File: src/rtl/guardian_alert_collector.sv
// guardian_alert_collector: gathers alerts from N guardian modules, drops
// low-score alerts, merges repeats from a guardian whose previous alert is
// still waiting, and queues the survivors round-robin into a show-ahead FIFO
// that the healing controller drains over a valid/ready port.

module guardian_alert_collector #(
   parameter int          N_GUARDIANS  = 4,
   parameter int          FIFO_DEPTH   = 8,
   parameter logic [15:0] SCORE_THRESH = 16'd64
) (
   input  logic                          clk,
   input  logic                          rst_n,
   input  logic                          enable,
   input  logic [N_GUARDIANS-1:0]        alert_valid_in,
   input  logic [16*N_GUARDIANS-1:0]     anomaly_score_in,
   input  logic [16*N_GUARDIANS-1:0]     block_id_in,
   output logic                          out_valid,
   input  logic                          out_ready,
   output logic [15:0]                   out_block_id,
   output logic [15:0]                   out_score,
   output logic [$clog2(FIFO_DEPTH):0]   fifo_level,
   output logic [N_GUARDIANS-1:0]        pending_mask,
   output logic [15:0]                   coalesce_count
);

   localparam int IDX_W = (N_GUARDIANS > 1) ? $clog2(N_GUARDIANS) : 1;
   localparam int PTR_W = $clog2(FIFO_DEPTH);
   localparam int LVL_W = PTR_W + 1;

   logic [15:0]            score_in [N_GUARDIANS];
   logic [15:0]            id_in    [N_GUARDIANS];
   logic [N_GUARDIANS-1:0] accept;
   logic [N_GUARDIANS-1:0] granted;
   logic [N_GUARDIANS-1:0] coalesce_hit;

   logic [N_GUARDIANS-1:0] pending;
   logic [15:0]            lat_score [N_GUARDIANS];
   logic [15:0]            lat_id    [N_GUARDIANS];

   // rr_ptr holds the index the next search starts at, i.e. last_grant+1.
   // Resetting it to 0 is the same as last_grant = N_GUARDIANS-1.
   logic [IDX_W-1:0]       rr_ptr;
   logic [IDX_W-1:0]       rr_next;
   logic [IDX_W-1:0]       grant_idx;
   logic                   grant_valid;

   logic [31:0]            mem [FIFO_DEPTH];
   logic [PTR_W-1:0]       wr_ptr;
   logic [PTR_W-1:0]       rd_ptr;
   logic [31:0]            head;
   logic                   push;
   logic                   pop;
   logic                   can_push;
   logic [16:0]            coalesce_sum;
   logic [15:0]            coalesce_next;

   // Unpack the flattened guardian buses and qualify each alert against the threshold.
   always_comb begin
      for (int i = 0; i < N_GUARDIANS; i++) begin
         score_in[i] = anomaly_score_in[16*i +: 16];
         id_in[i]    = block_id_in[16*i +: 16];
         accept[i]   = enable & alert_valid_in[i] & (score_in[i] >= SCORE_THRESH);
      end
   end

   assign pop      = out_valid & out_ready;
   assign can_push = (fifo_level != LVL_W'(FIFO_DEPTH)) | pop;

   // Round-robin search for the first pending guardian starting at rr_ptr.
   always_comb begin
      int               cand;
      int               nxt;
      logic [IDX_W-1:0] cand_idx;
      grant_valid = 1'b0;
      grant_idx   = '0;
      cand        = 0;
      cand_idx    = '0;
      for (int k = 0; k < N_GUARDIANS; k++) begin
         cand     = (int'(rr_ptr) + k) % N_GUARDIANS;
         cand_idx = IDX_W'(cand);
         if (!grant_valid && pending[cand_idx] && can_push) begin
            grant_valid = 1'b1;
            grant_idx   = cand_idx;
         end
      end
      nxt     = (int'(grant_idx) + 1) % N_GUARDIANS;
      rr_next = IDX_W'(nxt);
   end

   assign push = grant_valid;

   // Decode the grant per guardian and find repeats that merge into a pending alert.
   always_comb begin
      int n_coal;
      n_coal = 0;
      for (int i = 0; i < N_GUARDIANS; i++) begin
         granted[i]      = grant_valid && (grant_idx == IDX_W'(i));
         coalesce_hit[i] = accept[i] & pending[i] & ~granted[i];
         if (coalesce_hit[i]) begin
            n_coal = n_coal + 1;
         end
      end
      coalesce_sum  = {1'b0, coalesce_count} + 17'(n_coal);
      coalesce_next = coalesce_sum[16] ? 16'hFFFF : coalesce_sum[15:0];
   end

   // Per-guardian pending flag and latched alert; a re-alert on the grant cycle starts a fresh entry.
   always_ff @(posedge clk or negedge rst_n) begin
      if (!rst_n) begin
         pending <= '0;
         for (int i = 0; i < N_GUARDIANS; i++) begin
            lat_score[i] <= '0;
            lat_id[i]    <= '0;
         end
      end else begin
         for (int i = 0; i < N_GUARDIANS; i++) begin
            if (accept[i]) begin
               pending[i] <= 1'b1;
               lat_id[i]  <= id_in[i];
               if (!pending[i] || granted[i] || (score_in[i] > lat_score[i])) begin
                  lat_score[i] <= score_in[i];
               end
            end else if (granted[i]) begin
               pending[i] <= 1'b0;
            end
         end
      end
   end

   // Arbitration pointer and saturating coalesce counter.
   always_ff @(posedge clk or negedge rst_n) begin
      if (!rst_n) begin
         rr_ptr         <= '0;
         coalesce_count <= '0;
      end else begin
         if (grant_valid) begin
            rr_ptr <= rr_next;
         end
         coalesce_count <= coalesce_next;
      end
   end

   // FIFO storage; contents are only visible through out_* while the level is nonzero.
   always_ff @(posedge clk) begin
      if (push) begin
         mem[wr_ptr] <= {lat_id[grant_idx], lat_score[grant_idx]};
      end
   end

   // FIFO pointers and occupancy; pointers wrap naturally at the power-of-two depth.
   always_ff @(posedge clk or negedge rst_n) begin
      if (!rst_n) begin
         wr_ptr     <= '0;
         rd_ptr     <= '0;
         fifo_level <= '0;
      end else begin
         if (push) begin
            wr_ptr <= wr_ptr + 1'b1;
         end
         if (pop) begin
            rd_ptr <= rd_ptr + 1'b1;
         end
         case ({push, pop})
            2'b10:   fifo_level <= fifo_level + 1'b1;
            2'b01:   fifo_level <= fifo_level - 1'b1;
            default: fifo_level <= fifo_level;
         endcase
      end
   end

   assign head         = mem[rd_ptr];
   assign out_valid    = (fifo_level != '0);
   assign out_block_id = out_valid ? head[31:16] : 16'd0;
   assign out_score    = out_valid ? head[15:0]  : 16'd0;
   assign pending_mask = pending;

endmodule

File: config.mk
export PLATFORM = asap7
export DESIGN_NAME = guardian_alert_collector
export DESIGN_NICKNAME = d
export VERILOG_FILES = /design/src/rtl/guardian_alert_collector.sv
export SDC_FILE = /design/constraint.sdc
export NUM_CORES = 1
export LEC_CHECK = 0
export ABC_CLOCK_PERIOD_IN_PS = 950
export BUFFER_PORTS_ARGS = -buffer_cell BUFx3_ASAP7_75t_R
export CAP_MARGIN = 20
export CORE_AREA = 0.5 0.5 28.2 28.4
export CORNER = TC
export CTS_CLUSTER_SIZE = 24
export DETAILED_ROUTE_END_ITERATION = 8
export DIE_AREA = 0 0 28.7 28.9
export PLACE_DENSITY = 0.65
export SLEW_MARGIN = 20
export SYNTH_ARGS = -nofsm -noshare
export SYNTH_HDL_FRONTEND = slang
export SYNTH_SLANG_ARGS = --single-unit
File: constraint.sdc
# times in ps, capacitances in fF
create_clock -name clk -period 950 [get_ports clk]
set_input_delay 142.5 -clock clk [delete_from_list [all_inputs] [get_ports clk]]
set_output_delay 142.5 -clock clk [all_outputs]
set_load 1 [all_outputs]
# After elaboration in Yosys (flattened, before gate mapping)

Memories as Yosys holds them, arrays and structs flattened.
Index checks and enable logic that the tools add are counted.

Register bits after elaboration: 160
Memory bits (writable): 256
Input bits: 136
Output and inout port bits: 57
Logic and storage cells: 149
Memories: 1

$add $sub $neg: 12
$lt $le $gt $ge: 13
Eq/ne operators: 6
Multiplexer cells: 40
Bitwise gates (word level): 23
Reduce and logical (&&, ||, !) cells: 37

Memory list:

| name | depth | width | read ports | clocked after memory_dff | write ports | RTL line | source |
|---|---|---|---|---|---|---|---|
| mem  | 8     | 32    | 1          | 0                        | 1           | 47       | `logic [31:0] mem [FIFO_DEPTH];` |

Operators by type and width:

| cell                                                                         | number |
|---|---|
| 16-bit 2-to-1 mux                                                            | 7 |
| 16-bit binary-select mux with 2-bit select                                   | 2 |
| 16-bit by 7-bit >= comparator with 1-bit output, second input constant       | 4 |
| 16-bit > comparator                                                          | 4 |
| 17-bit 2-to-1 mux                                                            | 3 |
| 17-bit by 2-bit adder with 17-bit output, second input constant              | 2 |
| 1-bit 2-to-1 mux                                                             | 19 |
| 16-bit by 17-bit adder with 17-bit output                                    | 1 |
| 1-bit bitwise AND                                                            | 17 |
| 2-bit by 3-bit less-than comparator with 1-bit output, second input constant | 4 |
| 1-bit logical AND                                                            | 11 |
| 2-bit nonzero test                                                           | 5 |
| 1-bit binary-select mux with 2-bit select                                    | 4 |
| 1-bit logical OR                                                             | 8 |
| 2-bit 2-to-1 mux                                                             | 4 |
| 4-bit case mux with 2 select lines                                           | 1 |
| 2-bit AND reduction                                                          | 4 |
| 1-bit zero test                                                              | 7 |
| 3-bit by 1-bit adder with 3-bit output, second input constant                | 2 |
| 2-bit equality test, second input constant                                   | 3 |
| 2-bit by 1-bit adder with 2-bit output, second input constant                | 2 |
| 2-bit adder, second input constant                                           | 2 |
| 4-bit by 1-bit adder with 4-bit output, second input constant                | 1 |
| 2-bit by 1-bit equality test with 1-bit output, second input constant        | 2 |
| other kinds (9)                                                              | 12 |

# Longest topological paths before layout

Word-level depth: 30
Gate-level depth with buffers: 16
Mapped depth without buffers: 15

# Least setup slack after synthesis

OpenSTA, ideal clock, no wires.

Path type: in2reg
Start: in anomaly_score_in[26]
End: reg coalesce_count[14]
Library setup time: 19.6 ps
Data arrival time: 616.5 ps
Required time: 930.4 ps
Slack: 313.9 ps
Stages on the path: 15
Path buffers: 1
Cell sequence: OR4x1 OR4x1 AND3x1 BUFx2 AND2x2 OR3x1 OA211x2 XNOR2x2 AND2x2 FAx1 MAJx2 OR5x1 OR5x1 XNOR2x2 NAND2x2

Longest elaborated chain between the ends: 11

Ends and longest elaborated chain:

| element                                           | RTL line | source |
|---|---|---|
| start: declaration                                | 15       | `input logic [16*N_GUARDIANS-1:0] anomaly_score_in,` |
| 16-bit by 7-bit >= comparator with 1-bit output * | 62       | `accept[i] = enable & alert_valid_in[i] & (score_in[i] >= SCORE_THRESH);` |
| 1-bit bitwise AND *                               | 62       |  |
| 1-bit bitwise AND * (2 in a row)                  | 98       | `coalesce_hit[i] = accept[i] & pending[i] & ~granted[i];` |
| 17-bit 2-to-1 mux *                               | 99       | `if (coalesce_hit[i]) begin` |
| 17-bit by 2-bit adder with 17-bit output          | 100      | `n_coal = n_coal + 1;` |
| 17-bit 2-to-1 mux *                               | 99       |  |
| 17-bit by 2-bit adder with 17-bit output          | 100      |  |
| 17-bit 2-to-1 mux *                               | 99       |  |
| 16-bit by 17-bit adder with 17-bit output *       | 103      | `coalesce_sum = {1'b0, coalesce_count} + 17'(n_coal);` |
| 16-bit 2-to-1 mux *                               | 104      | `coalesce_next = coalesce_sum[16] ? 16'hFFFF : coalesce_sum[15:0];` |
| via coalesce_next[14]                             | 55       | `logic [15:0] coalesce_next;` |
| end signal: assignment                            | 139      | `coalesce_count <= coalesce_next;` |
| end: declaration                                  | 23       | `output logic [15:0] coalesce_count` |

Mark *: on every way through the listed nets, which the timed path passes. The rest lies on a longest branch.
A chain may end at the register's enable or synchronous reset.

# Final worst setup path

Start: reg rr_ptr[0]
End: reg coalesce_count[14]

Longest elaborated chain between the ends: 29
Elaborated cells between the ends (all ways): 54
Those cells by class: 7 x add/sub; 3 x eq/ne; 21 x mux; 8 x bitwise; 15 x reduce/logical

Ends and longest elaborated chain:

| element                                                                         | RTL line | source |
|---|---|---|
| start: declaration                                                              | 42       | `logic [IDX_W-1:0] rr_ptr;` |
| start signal: assignment                                                        | 137      | `rr_ptr <= rr_next;` |
| branches (longest 26 deep; another with 2-bit by 1-bit adder with 2-bit output) | -        |  |
| 17-bit 2-to-1 mux *                                                             | 99       |  |
| 16-bit by 17-bit adder with 17-bit output *                                     | 103      |  |
| 16-bit 2-to-1 mux *                                                             | 104      |  |
| via coalesce_next[14]                                                           | 55       |  |

Mark *: on every way through the listed nets, which the timed path passes. The select of a mux whose other input is x is not followed.

==> impl_metrics.json <==
{
  "cts_resized": 0,
  "yosysMostFrequentCell": "NAND2x1",
  "grt-ovfl-total": 0,
  "tritoncts": "built",
  "yosysTopAreaCell": "DFFHQNx1",
  "p_leak_nw": 263,
  "start_util_pct": 41.5,
  "nNetsFinal": 2759,
  "synth_commonest_cells": "NAND2x1 (452), OA21x2 (314), DFFHQNx1 (256)",
  "wl_m4_um": 633,
  "cts_setup_buffers": 0,
  "antenna_left": 0,
  "clk_latency_ps": 96,
  "num_io_pins": 193,
  "timing.fmax_mhz": 1350,
  "synth_area_leaders": "DFFHQNx1 (23%), DFFASRHQNx1 (19%), NAND2x1 (12%), OA21x2 (10%), OA211x2 (5.2%)",
  "path_class": "reg -> reg",
  "clk_pin_slew_ps": 18,
  "min_period_ps": 742,
  "grt_usage_pct": 9.96,
  "drtIter0Drc": 581,
  "wl_mm": 7.00,
  "dp.final_hpwl_mm": 4.58,
  "htree_levels": 1,
  "grt_pass1_vias": 20100,
  "crit_path_max_fanout": 53,
  "irDropWorstVdd_mv": 3.17,
  "ys.warnings.count": 1,
  "fp.dieH_um": 28.9,
  "route.m3.wl_mm": 3.32,
  "rsz0062_at_grt": "no",
  "wl_per_cell_um": 2.42,
  "synth_top_area_share_pct": 23.4,
  "die_w_um": 28.7,
  "diodes": 0,
  "sequentialPowerShare_pct": 32.2,
  "critPathArrivalTime_ps": 813,
  "start_kind": "flip-flop",
  "clock_skew_ps": 11.5,
  "p_per_area_mw_per_mm2": 9940,
  "setup_tns_ps": 0,
  "outcome": "complete, no violations",
  "p_comb_share_pct": 56.4,
  "p_switching_mw": 1.40,
  "syn-mean-instance-area_um2": 0.134,
  "ys_types": 47,
  "synth-seq-area-share_pct": 42.4,
  "maxCapViolations": 0,
  "wl_m2_mm": 2.93,
  "top_layer": "M5",
  "finalPower_mw": 3.51,
  "drcViolationCount": 0,
  "crit_path_end_kind": "flip-flop",
  "io_buffers": 192,
  "root_buffer": "BUFx8",
  "finalCritPeriodShare_pct": 78.1,
  "syn_inst": 2385,
  "via_per_inst": 7.73,
  "clock_power_share_pct": 11.4,
  "core_area_um2": 769,
  "cts.sinks": 416,
  "cts_made_buffers": 23,
  "drive_above_1_share_pct": 32.4,
  "die_area_um2": 829,
  "hold_class": "in -> async",
  "final_hold_viol_count": 0,
  "rows": 103,
  "grt_pass1_wl_mm": 10.7,
  "ctsHoldBuffers": 0,
  "syn_area_um2": 319,
  "async_reset_ff_share_pct": 38.5,
  "vias": 22400,
  "worstPathRequired_ps": 1021,
  "synth_flop_cell": "DFFHQNx1",
  "setup_violations": 0,
  "switching_share_pct": 39.9,
  "tightestPinTransition_ps": 241,
  "firstDrtPassIters": 4,
  "gp_congestion": 0.556,
  "synth_seq_cells": 416,
  "syn2layout_area_growth_pct": 10.4,
  "p_int_mw": 2.11,
  "relSlewSlack_pct": 24.8,
  "slew_viol_final": 0,
  "cts_max_path_buffers": 3,
  "grt_max_degree": 193
}
[logic make-up (layout without fill, tap and decap cells)]
| family | after synthesis | in the layout | share of synthesized area [%] |
|---|---|---|---|
| AO/OA/AOI/OAI | 741 | 741 | 25.2 |
| AND/OR/NAND/NOR | 814 | 814 | 22.7 |
| XOR/XNOR | 47 | 47 | 2.36 |
| other | 1 | 160 | 0.0137 |
| flip-flops | 416 | 416 | 42.4 |
| adder cells (fa/ha/maj) | 21 | 21 | 0.908 |
| buffers and inverters | 345 | 439 | 6.51 |
[worst paths after layout]
check / start / to / slack [ps] / depth (start not counted)
setup / recovery: rr_ptr[0] / coalesce_count[14] / 208 / 15
max in group asynchronous: rst_n / lat_id[7] / 702 / 4
hold / removal: rst_n / lat_score[42] / 57 / 1
setup reg to reg: rr_ptr[0] / coalesce_count[14] / 208 / 15
hold reg to reg: coalesce_count[15] / coalesce_count[15] / 59 / 1
min in group clk: coalesce_count[15] / coalesce_count[15] / 59 / 1
[flip-flops by register name (all words and copies together) (netlist names)]
name,cells
mem,256
lat_id,64
lat_score,64
coalesce_count,16
fifo_level,4
pending_mask,4
rd_ptr,3
wr_ptr,3
rr_ptr,2
[per-layer routing]
layer | GRT usage, % | up-vias
M4 | 1.68 | 141
M6 | 0 | 0
M7 | 0 | -
M5 | 1.17 | 0
M2 | 25.9 | 12600
M3 | 19.8 | 1232
M1 | - | 8436
[power by group through the flow]
stage	clock network [mW]	logic, mW	registers [mW]
2_1_floorplan	0	1.68	1.11
3_3_place_gp	0	1.94	1.14
3_5_place_dp	0	1.97	1.14
4_1_cts	0.405	1.97	1.13
5_1_grt	0.419	2.08	1.14
6_report	0.401	1.98	1.13
[placed cells by master, fill, tap and decap left out, types with 7 or more instances in the layout]
master       instances
XNOR2x2             19
AO21x1             138
INVx1              164
DFFASRHQNx1        160
MAJx2               19
AO221x1             43
NOR2x1              94
OA21x2             314
BUFx3              217
TIEHIx1            160
XOR2x2              27
DFFHQNx1           256
AOI21x1             11
OR3x1               88
AND2x2              20
NAND2x1            452
OR2x2               13
AO22x1              14
AND3x1             106
OAI21x1             47
OA211x2            143
BUFx16f             20
BUFx24               7
OR4x1               17
[through the flow]
step	setup WS, ps	util (%)	hold slack, ps	instances	cell area (µm²)
floorplan	314	-	56.6	2544	326
global placement	191	44.2	60.0	2846	340
detailed placement	182	44.3	60.3	2850	341
CTS	220	45.7	58.7	2892	351
global route	194	45.9	55.4	2896	353
finish	208	45.9	57.1	2896	353
[critical path, stage by stage (launching register included)]
cell and delay, ps:
DFFASRHQNx1 105, INVx1 43, AND2x2 36, OAI21x1 26, AO211x2 105, AND4x1 62, NOR2x1 21, OA211x2 36
XNOR2x2 36, AND2x2 29, FAx1 27, MAJx2 37, OR5x1 53, OR5x1 51, XNOR2x2 31, NAND2x2 12
[cell type report]
cell class / count / area (µm²)
Fill cell: 3727 / 416
Multi-Input combinational cell: 1623 / 163
Sequential cell: 416 / 135
Timing Repair Buffer: 228 / 21.8
Clock buffer: 33 / 9.40
Tap cell: 258 / 7.52
Inverter: 169 / 7.49
Tie cell: 160 / 7.00
Clock inverter: 9 / 1.01
No activity file was read; power rests on OpenSTA's default activity.
